==> src/rtl/segment_display.sv <==
// Time-multiplexed driver for an 8-digit common-anode seven-segment display.
// Inputs are captured into shadow registers once per frame; all pins are registered.
module segment_display #(
  parameter int unsigned frequency      = 100000000,
  parameter int unsigned scan_frequency = 8000,
  parameter int unsigned blank_cycles   = 16
) (
  input  logic        clock,
  input  logic        reset,
  input  logic [31:0] digits,
  input  logic [7:0]  dots,
  input  logic [7:0]  enable,
  output logic [7:0]  digit_sel_n,
  output logic [7:0]  segment_n,
  output logic        frame_start
);

  localparam int unsigned DIVISOR = frequency / scan_frequency;
  localparam int unsigned CW      = (DIVISOR > 1) ? $clog2(DIVISOR) : 1;

  if (DIVISOR < 2 || blank_cycles < 1 || blank_cycles >= DIVISOR) begin : g_bad_params
    $error("segment_display: need divisor >= 2 and 1 <= blank_cycles < divisor");
  end

  logic [CW-1:0] c_q, c_d;
  logic [2:0]    s_q, s_d;
  logic [31:0]   nib_q;
  logic [7:0]    dot_q;
  logic [7:0]    en_q;
  logic [7:0]    sel_q, sel_d;
  logic [7:0]    seg_q, seg_d;
  logic          fs_q;

  logic          slot_last;
  logic          capture;
  logic          blank;
  logic [3:0]    nibble;
  logic [6:0]    pattern;

  always_comb begin
    slot_last = (c_q == CW'(DIVISOR - 1));
    c_d       = slot_last ? '0 : c_q + 1'b1;
    s_d       = slot_last ? s_q + 3'd1 : s_q;
    capture   = (c_q == '0) && (s_q == '0);
    nibble    = nib_q[{s_q, 2'b00} +: 4];

    unique case (nibble)
      4'h0: pattern = 7'h3F;
      4'h1: pattern = 7'h06;
      4'h2: pattern = 7'h5B;
      4'h3: pattern = 7'h4F;
      4'h4: pattern = 7'h66;
      4'h5: pattern = 7'h6D;
      4'h6: pattern = 7'h7D;
      4'h7: pattern = 7'h07;
      4'h8: pattern = 7'h7F;
      4'h9: pattern = 7'h6F;
      4'hA: pattern = 7'h77;
      4'hB: pattern = 7'h7C;
      4'hC: pattern = 7'h39;
      4'hD: pattern = 7'h5E;
      4'hE: pattern = 7'h79;
      default: pattern = 7'h71;
    endcase

    // Slot start is always blank, so capturing at c == 0 never shows a half-updated digit.
    blank = (c_q < CW'(blank_cycles)) || !en_q[s_q];
    sel_d = blank ? '1 : ~(8'b1 << s_q);
    seg_d = blank ? '1 : ~{dot_q[s_q], pattern};
  end

  always_ff @(posedge clock) begin
    if (reset) begin
      c_q   <= '0;
      s_q   <= '0;
      nib_q <= '0;
      dot_q <= '0;
      en_q  <= '0;
      sel_q <= '1;
      seg_q <= '1;
      fs_q  <= 1'b0;
    end else begin
      c_q   <= c_d;
      s_q   <= s_d;
      sel_q <= sel_d;
      seg_q <= seg_d;
      fs_q  <= capture;
      if (capture) begin
        nib_q <= digits;
        dot_q <= dots;
        en_q  <= enable;
      end
    end
  end

  assign digit_sel_n = sel_q;
  assign segment_n   = seg_q;
  assign frame_start = fs_q;

endmodule
==> config.mk <==
export PLATFORM = asap7
export DESIGN_NAME = segment_display
export DESIGN_NICKNAME = d
export VERILOG_FILES = /design/src/rtl/segment_display.sv
export SDC_FILE = /design/constraint.sdc
export NUM_CORES = 1
export LEC_CHECK = 0
export BUFFER_PORTS_ARGS = -buffer_cell BUFx3_ASAP7_75t_R
export CAP_MARGIN = 20
export CORE_ASPECT_RATIO = 0.6
export CORE_MARGIN = 3
export CORE_UTILIZATION = 60
export CORNER = TC
export CTS_CLUSTER_DIAMETER = 20
export DETAILED_ROUTE_END_ITERATION = 12
export GPL_TIMING_DRIVEN = 0
export PLACE_DENSITY = 0.95
export SETUP_SLACK_MARGIN = 20.0
export SKIP_CTS_REPAIR_TIMING = 1
export SYNTH_ARGS = -nofsm -noshare
export SYNTH_HDL_FRONTEND = slang
export SYNTH_SLANG_ARGS = --single-unit
==> constraint.sdc <==
# times in ps, capacitances in fF
create_clock -name clock -period 790 [get_ports clock]
set_input_delay 79 -clock clock [delete_from_list [all_inputs] [get_ports clock]]
set_output_delay 79 -clock clock [all_outputs]
set_load 10 [all_outputs]
==> results of run 1 <==
==> path summary, 6_finish.rpt <==
check,endpoint,from,depth (start not counted)
worst min-delay path,dot_q[5]$_SDFFE_PP0P_,dots[5],2
worst max register to register,c_q[13]$_SDFF_PP0_,c_q[2]$_SDFF_PP0_,7
worst min register to register,c_q[9]$_SDFF_PP0_,c_q[9]$_SDFF_PP0_,2
worst max-delay path,c_q[13]$_SDFF_PP0_,c_q[2]$_SDFF_PP0_,7
==> where the power goes <==
part           total, mW  switching (mW)  internal, mW  leakage, nW
clock network     0.0730          0.0416        0.0314         1.89
logic             0.0576          0.0258        0.0318         37.5
registers          0.142         0.00634         0.136         18.3
total              0.273          0.0737         0.199         57.7
==> per-stage QoR <==
step                      setup WS, ps  instance area, um^2
final                              419                 63.1
after global routing               413                 63.1
after CTS                          421                 63.1
after detailed placement           420                 61.5
after global placement             427                 61.5
after floorplan                    439                 54.2
==> layout make-up <==
cell class / instances / area share [%]
Buffer: 29 / 3.40
Clock buffer: 12 / 2.08
Clock inverter: 4 / 0.462
Inverter: 40 / 2.77
Multi-Input combinational cell: 265 / 41.9
Sequential cell: 82 / 37.9
Tap cell: 52 / 2.40
Timing Repair Buffer: 66 / 9.15
==> registers in the layout, indices dropped and copies added, names as in the netlist <==
register / cells
digit_sel_n: 8
en_q: 8
c_q: 14
frame_start: 1
s_q: 3
dot_q: 8
nib_q: 32
segment_n: 8
==> kinds of logic (layout without fill, tap and decap cells) <==
family	after synthesis	count (layout)	synth area share, %
AND/OR/NAND/NOR	154	154	25.5
AO/OA/AOI/OAI	105	105	21.5
flip-flops	82	82	44.1
buffers and inverters	69	151	7.18
XOR/XNOR	5	5	1.48
adder cells (fa/ha/maj)	1	1	0.242
==> metal layers <==
| layer | up-vias | part of all wire (%) | track usage, % |
|---|---|---|---|
| M1 | 1590 | - | - |
| M2 | 2049 | 36 | 12.5 |
| M3 | 298 | 41 | 9.32 |
| M4 | 48 | 18 | 4.33 |
| M5 | 0 | 5.5 | 2.36 |
| M6 | 0 | 0 | 0 |
| M7 | - | 0 | 0 |
==> worst reg2reg max path: stages (launching register included) <==
cell and delay (ps):
DFFHQNx1 71, OR5x1 63, OR3x1 47, OR4x1 54, OR3x1 43, OR2x2 30
XOR2x2 33, AND2x2 20
==> placed cells by master, fill, tap and decap left out, types with 6 or more instances in the layout <==
cell       n
AO21x1    28
INVx1     40
NAND2x1   61
DFFHQNx1  82
NOR2x1     6
BUFx4      9
OR4x1      9
OR2x2      8
OR3x1     21
OA21x2     6
AND2x2    22
BUFx3     68
OA211x2   57
BUFx2     28
AO221x1    6
AND3x1    19
==> impl_metrics.env, run 1 <==
export IMPL_ir_worst_vdd_mv=1.09
export IMPL_yosys_top_cells_count="82 x DFFHQNx1, 61 x NAND2x1, 57 x OA211x2"
export IMPL_reg2reg_slack_ps=419
export IMPL_timing_final_crit_share_pct=47.0
export IMPL_synthCells=416
export IMPL_syn_area_um2=54.2
export IMPL_path_class="register to register"
export IMPL_dieArea_um2=244
export IMPL_track_usage_pct=5.78
export IMPL_dp_hpwl_um=940
export IMPL_drt_vias_per_instance=7.25
export IMPL_cp_buffers_inverters=0
export IMPL_start_kind="register"
export IMPL_max_slew_margin_pct=77.4
export IMPL_synth_area_top_cells="DFFHQNx1 44%, OA211x2 12%, NAND2x1 9.8%"
export IMPL_crit_required_ps=843
export IMPL_nets=543
export IMPL_start_util_pct=63.3
export IMPL_maxCapViolations=0
export IMPL_endpoint_kind="register"
export IMPL_crit_top_cell="OR3x1"
export IMPL_area_growth_pct=16.4
export IMPL_drt_first_pass_iters=4
export IMPL_diodes=0
export IMPL_skew_ps=4.10
export IMPL_wl_per_cell_um=2.16
export IMPL_clock_root_buffer="BUFx4"
export IMPL_drc_errors=0
export IMPL_avgSynthCellArea_um2=0.130
export IMPL_drtAntennaViolNets=0
export IMPL_layout_min_cycle_time_ps=371
export IMPL_regArea_um2=23.9
export IMPL_outcome="completed"
export IMPL_fill_cells=401
export IMPL_final_cells=550
export IMPL_routed_wl_um=1190
export IMPL_grt_pass1_vias=3619
export IMPL_wl_m4_um=210
export IMPL_finalWeightedCongestion=0.539
export IMPL_crit_arrival_ps=424
export IMPL_synth_warnings=1
export IMPL_drive_gt1_share_pct=43.0
export IMPL_crit_chain="OR5x1 -> OR3x1 -> OR4x1 -> OR3x1 -> OR2x2 -> XOR2x2 -> AND2x2"
export IMPL_synth_top_area_share_pct=44.1
export IMPL_worst_pin_slew_ps=72.4
export IMPL_final_util_pct=73.7
export IMPL_die_h_um=13.4
export IMPL_synthArstFlopShare_pct=0
export IMPL_cts_buffer_depth=2
export IMPL_p_per_area_nw_per_um2=4320
export IMPL_drt_iter0_markers=196
export IMPL_fmax_mhz=2690
export IMPL_finalSetupViolCount=0
export IMPL_portBuffers=66
export IMPL_wl_m2_um=429
export IMPL_cts_tree="done"
export IMPL_yosysUniqueCellTypes=27
export IMPL_power_total_mw=0.273
export IMPL_path_clk_slew_ps=26
export IMPL_cts_made_buffers=9
export IMPL_setup_tns_final_ps=0
export IMPL_syn_nets=466
export IMPL_multi_input_area_um2=26.4
export IMPL_hold_ws_ps=41.5
export IMPL_clkLatencyLatePin_ps=65
export IMPL_m3_length_um=481
export IMPL_yosysSeqAreaShare_pct=44.1
export IMPL_hold_viol=0
export IMPL_grt_pass1_wl_um=1790
export IMPL_die_w_um=18.3
export IMPL_synth_flop_cell="DFFHQNx1"
export IMPL_synth_seq_cells=82
export IMPL_cts_max_level=3
export IMPL_path_max_fanout=5
export IMPL_place_inst=534
export IMPL_rsz0062_at_grt="false"
export IMPL_cts_sink_count=82
export IMPL_slew_viol_final=0
export IMPL_synth_most_common_cell="DFFHQNx1"
export IMPL_gr_total_overflow=0
export IMPL_slowest_delay_ps=71
export IMPL_yosys_area_top_type="DFFHQNx1"
export IMPL_leakage_nw=57.7
export IMPL_rows=26
export IMPL_core_um2=85.7
export IMPL_io_pins=67
export IMPL_grt_max_degree=14
export IMPL_timing_hold_worst_class="input port to register"
export IMPL_num_vias=3985
export IMPL_crit_path_top_delay_cell="DFFHQNx1"
export IMPL_critPathTopFamily="simple AND/OR/NAND/NOR gates"
Note: power is estimated with default switching activity, not from simulation.
==> inputs of run 2 (changes only) <==
Settings changed: CORE_UTILIZATION 60 to 51, PLACE_DENSITY 0.95 to 0.88.
Clock period 790 ps to 335 ps, I/O delays scaled along.
==> impl_metrics.env, run 2 (synthesis gave the netlist of run 1 again) <==
export IMPL_layout_min_cycle_time_ps=357
export IMPL_path_class="register to register"
export IMPL_die_w_um=19.3
export IMPL_cts_tree="done"
export IMPL_placed_cell_area_um2=61.7
export IMPL_core_um2=100
export IMPL_timing_hold_worst_class="input port to register"
export IMPL_clkLatencyLatePin_ps=64
export IMPL_clock_root_buffer="BUFx4"
export IMPL_crit_arrival_ps=409
export IMPL_grt_pass1_wl_um=1900
export IMPL_area_growth_pct=29.0
export IMPL_wl_per_cell_um=2.13
export IMPL_grt_max_degree=13
export IMPL_max_slew_margin_pct=78.6
export IMPL_die_h_um=14.0
export IMPL_start_util_pct=54.0
export IMPL_path_max_fanout=5
export IMPL_fmax_mhz=2800
export IMPL_ir_worst_vdd_mv=2.95
export IMPL_leakage_nw=67.7
export IMPL_finalSetupViolCount=1
export IMPL_design_area_um2=69.9
export IMPL_hold_ws_ps=13.6
export IMPL_cts_made_buffers=9
export IMPL_critPathLaunch="c_q[3]$_SDFF_PP0_"
export IMPL_outcome="finished, violations left"
export IMPL_drive_gt1_share_pct=51.6
export IMPL_maxCapViolations=0
export IMPL_cts_sink_count=82
export IMPL_timing_final_crit_share_pct=106
export IMPL_crit_required_ps=388
export IMPL_nets=614
export IMPL_timing_final_ws_setup_ps=-21.6
export IMPL_holdCritStartpoint="digits[4]"
export IMPL_drt_iter0_markers=154
export IMPL_gr_total_overflow=0
export IMPL_drc_errors=0
export IMPL_largest_reg_flops=32
export IMPL_regArea_um2=23.9
export IMPL_r2r_start="c_q[3]$_SDFF_PP0_"
export IMPL_portBuffers=66
export IMPL_multi_input_area_um2=26.8
export IMPL_hold_viol=0
export IMPL_setup_tns_final_ps=-21.6
export IMPL_dp_hpwl_um=978
export IMPL_drtAntennaViolNets=0
export IMPL_path_clk_slew_ps=25
export IMPL_diodes=0
export IMPL_layout_common_cells="92 x BUFx3, 81 x DFFHQNx1, 66 x BUFx2"
export IMPL_routed_wl_um=1330
export IMPL_drt_vias_per_instance=6.98
export IMPL_endpoint_kind="register"
export IMPL_finalWeightedCongestion=0.567
export IMPL_worst_pin_slew_ps=68.4
export IMPL_skew_ps=4.02
export IMPL_violations="negative setup slack"
export IMPL_cts_buffer_depth=2
export IMPL_grt_pass1_vias=3769
export IMPL_top_register="nib_q"
export IMPL_slew_viol_final=0
export IMPL_track_usage_pct=5.51
export IMPL_layout_commonest_cell="BUFx3"
export IMPL_cts_max_level=3
export IMPL_fill_cells=507
export IMPL_drt_first_pass_iters=6
export IMPL_dieArea_um2=270
export IMPL_start_kind="register"
export IMPL_io_pins=67
export IMPL_num_vias=4354
export IMPL_rsz0062_at_grt="true"
export IMPL_p_per_area_nw_per_um2=9470
export IMPL_power_total_mw=0.662
export IMPL_reg_largest_list="nib_q (32), c_q (14)"
export IMPL_rows=28
[run 2: where the power goes]
group	internal [mW]	switching (mW)
Clock	0.0720	0.0949
Sequential	0.320	0.0138
Combinational	0.0921	0.0697
[run 2: area by class of cell]
cell class	instances	share of cell area, %
Multi-Input combinational cell	265	38.4
Clock buffer	13	1.92
Clock inverter	2	0.209
Inverter	40	2.56
Tap cell	56	2.34
Buffer	29	4.17
Sequential cell	82	34.2
Timing Repair Buffer	137	16.2
[run 2: critical path: stages (launching register included)]
cell,delay (ps)
DFFHQNx1,71
OR5x1,59
OR3x1,45
OR4x1,51
OR3x1,39
OR2x2,28
XOR2x2,32
AND2x2,19
[run 2: final timing paths]
kind,endpoint,slack (ps),cells past startpoint
worst max-delay path,c_q[13]$_SDFF_PP0_,-22,7
worst min-delay path,nib_q[4]$_SDFFE_PP0P_,14,3
worst max register to register,c_q[13]$_SDFF_PP0_,-22,7
worst min register to register,c_q[11]$_SDFF_PP0_,70,2
[run 2: per-layer routing]
metal | wire length, um | track usage (%)
M4 | 196 | 4.00
M5 | 60 | 2.02
M3 | 576 | 8.84
M6 | 1 | 0
M2 | 493 | 12.4
M7 | 0 | 0
[run 2: through the flow]
step | util, % | std cells | setup WS, ps
2_1_floorplan | - | 416 | -16.0
3_3_place_gp | 61.4 | 538 | -29.6
3_5_place_dp | 61.4 | 538 | -33.5
4_1_cts | 62.9 | 553 | -31.4
5_1_grt | 69.6 | 624 | -28.9
6_report | 69.6 | 624 | -21.6
==> inputs of run 3 (changes only) <==
Settings changed: TNS_END_PERCENT from default to 20.
==> impl_metrics.env, run 3 (synthesis gave the netlist of run 1 again) <==
export IMPL_outcome="finished, violations left"
export IMPL_violations="negative setup slack"
export IMPL_largest_reg_flops=32
export IMPL_clock_root_buffer="BUFx4"
export IMPL_finalSetupViolCount=1
export IMPL_slowest_delay_ps=68
export IMPL_endpoint_kind="register"
export IMPL_grt_pass1_vias=3679
export IMPL_path_depth=7
export IMPL_io_pins=67
export IMPL_layout_min_cycle_time_ps=345
export IMPL_layout_commonest_cell="BUFx3"
export IMPL_dp_hpwl_um=964
export IMPL_drtAntennaViolNets=0
export IMPL_cts_tree="done"
export IMPL_diodes=0
export IMPL_cp_buffers_inverters=0
export IMPL_die_h_um=14.0
export IMPL_finalWeightedCongestion=0.569
export IMPL_placed_cell_area_um2=61.6
export IMPL_ir_worst_vdd_mv=2.54
export IMPL_pwr_share_comb_pct=24.4
export IMPL_wl_per_cell_um=2.15
export IMPL_layout_common_cells="96 x BUFx3, 80 x DFFHQNx1, 65 x BUFx2"
export IMPL_setup_tns_final_ps=-10.2
export IMPL_routed_wl_um=1360
export IMPL_timing_hold_worst_class="input port to register"
export IMPL_regToRegEndpoint="c_q[13]$_SDFF_PP0_"
export IMPL_intPower_mw=0.478
export IMPL_maxCapViolations=0
export IMPL_fmax_mhz=2900
export IMPL_gr_total_overflow=0
export IMPL_hold_end="nib_q[13]$_SDFFE_PP0P_"
export IMPL_area_growth_pct=31.0
export IMPL_cts_sink_count=82
export IMPL_skew_ps=4.31
export IMPL_start_kind="register"
export IMPL_grt_max_degree=13
export IMPL_drc_errors=0
export IMPL_leakage_nw=70.7
export IMPL_seq_power_share_pct=51.1
export IMPL_switching_share_pct=27.0
export IMPL_path_class="register to register"
export IMPL_ff2ff_path_depth=7
export IMPL_crit_path_top_delay_cell="DFFHQNx1"
export IMPL_nets=622
export IMPL_crit_top_cell="OR3x1"
export IMPL_cts_made_buffers=9
export IMPL_track_usage_pct=5.41
export IMPL_reg_largest_list="nib_q (32), c_q (14)"
export IMPL_crit_chain="OR5x1 -> OR3x1 -> OR4x1 -> OR3x1 -> OR2x2 -> XOR2x2 -> AND2x2"
export IMPL_p_per_area_nw_per_um2=9220
export IMPL_clkLatencyLatePin_ps=64
export IMPL_timing_final_ws_setup_ps=-10.2
export IMPL_crit_required_ps=387
export IMPL_final_util_pct=70.7
export IMPL_hold_depth=3
export IMPL_die_w_um=19.3
export IMPL_top_register="nib_q"
export IMPL_timing_final_crit_share_pct=103
export IMPL_clockPowerShare_pct=24.5
export IMPL_critPathTopFamily="simple AND/OR/NAND/NOR gates"
export IMPL_portBuffers=66
export IMPL_design_area_um2=71.0
export IMPL_path_max_fanout=5
export IMPL_drive_gt1_share_pct=52.7
export IMPL_drt_iter0_markers=134
export IMPL_rsz0062_at_grt="true"
export IMPL_path_clk_slew_ps=24
export IMPL_grt_pass1_wl_um=1860
export IMPL_slew_viol_final=0
export IMPL_worst_pin_slew_ps=69.3
export IMPL_num_vias=4432
export IMPL_holdCritStartpoint="digits[13]"
export IMPL_max_slew_margin_pct=78.3
export IMPL_cts_buffer_depth=2
export IMPL_switching_power_mw=0.177
export IMPL_core_um2=100
export IMPL_rows=28
export IMPL_cts_max_level=3
export IMPL_start_util_pct=54.0
export IMPL_reg2reg_slack_ps=-10
export IMPL_r2r_start="c_q[1]$_SDFF_PP0_"
export IMPL_crit_arrival_ps=397
export IMPL_dieArea_um2=270
export IMPL_dp_slack_ps=-34.4
export IMPL_hold_viol=0
export IMPL_drt_vias_per_instance=7.02
export IMPL_drt_first_pass_iters=4
-- run 3: changes by cell type in the layout (fill, tap and decap cells not counted), sizes merged --
cell,change
BUF,+7
-- run 3: cell type report --
class,instances,area (um^2)
clock buffers,12,1.27
inverters,40,1.79
fillers,494,29.4
multi-input cells,265,27.2
well taps,56,1.63
flip-flops and latches,82,23.9
clock inverters,2,0.146
repair buffers,145,12.2
plain buffers,29,2.89
-- run 3: how the worst max path moves through the flow --
stage	endpoint	startpoint	slack, ps
2_1_floorplan	c_q[13]$_SDFF_PP0_	c_q[0]$_SDFF_PP0_	-16
3_3_place_gp	c_q[13]$_SDFF_PP0_	c_q[0]$_SDFF_PP0_	-30
3_5_place_dp	c_q[13]$_SDFF_PP0_	c_q[0]$_SDFF_PP0_	-34
4_1_cts	c_q[13]$_SDFF_PP0_	c_q[1]$_SDFF_PP0_	-35
5_1_grt	c_q[13]$_SDFF_PP0_	c_q[1]$_SDFF_PP0_	-16
6_report	c_q[13]$_SDFF_PP0_	c_q[1]$_SDFF_PP0_	-10
-- run 3: worst register-to-register path, delay by kind of cell (launching register included) --
| kind | cells | stage delay, ps |
|---|---|---|
| xor gates and xnor gates | 1 | 33 |
| DFF | 1 | 68 |
| and+or+nand+nor | 6 | 233 |
-- run 3: routing by layer --
layer | routed length (um) | track usage, % | vias to the layer above | share of wire (%)
M7 | 0 | 0 | - | 0
M6 | 0 | 0 | 0 | 0
M5 | 64 | 2.02 | 2 | 4.7
M4 | 214 | 4.28 | 63 | 16
M3 | 588 | 8.71 | 317 | 43
M2 | 491 | 11.8 | 2305 | 36
M1 | - | - | 1745 | -
-- run 3: stage by stage --
| stage | cells | power (mW) | hold WS (ps) |
|---|---|---|---|
| after floorplan | 416 | 0.454 | 52.9 |
| after global placement | 538 | 0.479 | 67.9 |
| after detailed placement | 538 | 0.481 | 68.1 |
| final | 631 | 0.655 | 13.8 |
| after global routing | 631 | 0.673 | 9.94 |
| after CTS | 552 | 0.632 | -4.19 |
-- run 3: power by group through the flow --
stage	Sequential, mW	Clock, mW	Combinational, mW
2_1_floorplan	0.344	0	0.110
3_3_place_gp	0.346	0	0.133
3_5_place_dp	0.347	0	0.135
4_1_cts	0.335	0.161	0.135
5_1_grt	0.336	0.169	0.167
6_report	0.335	0.160	0.160
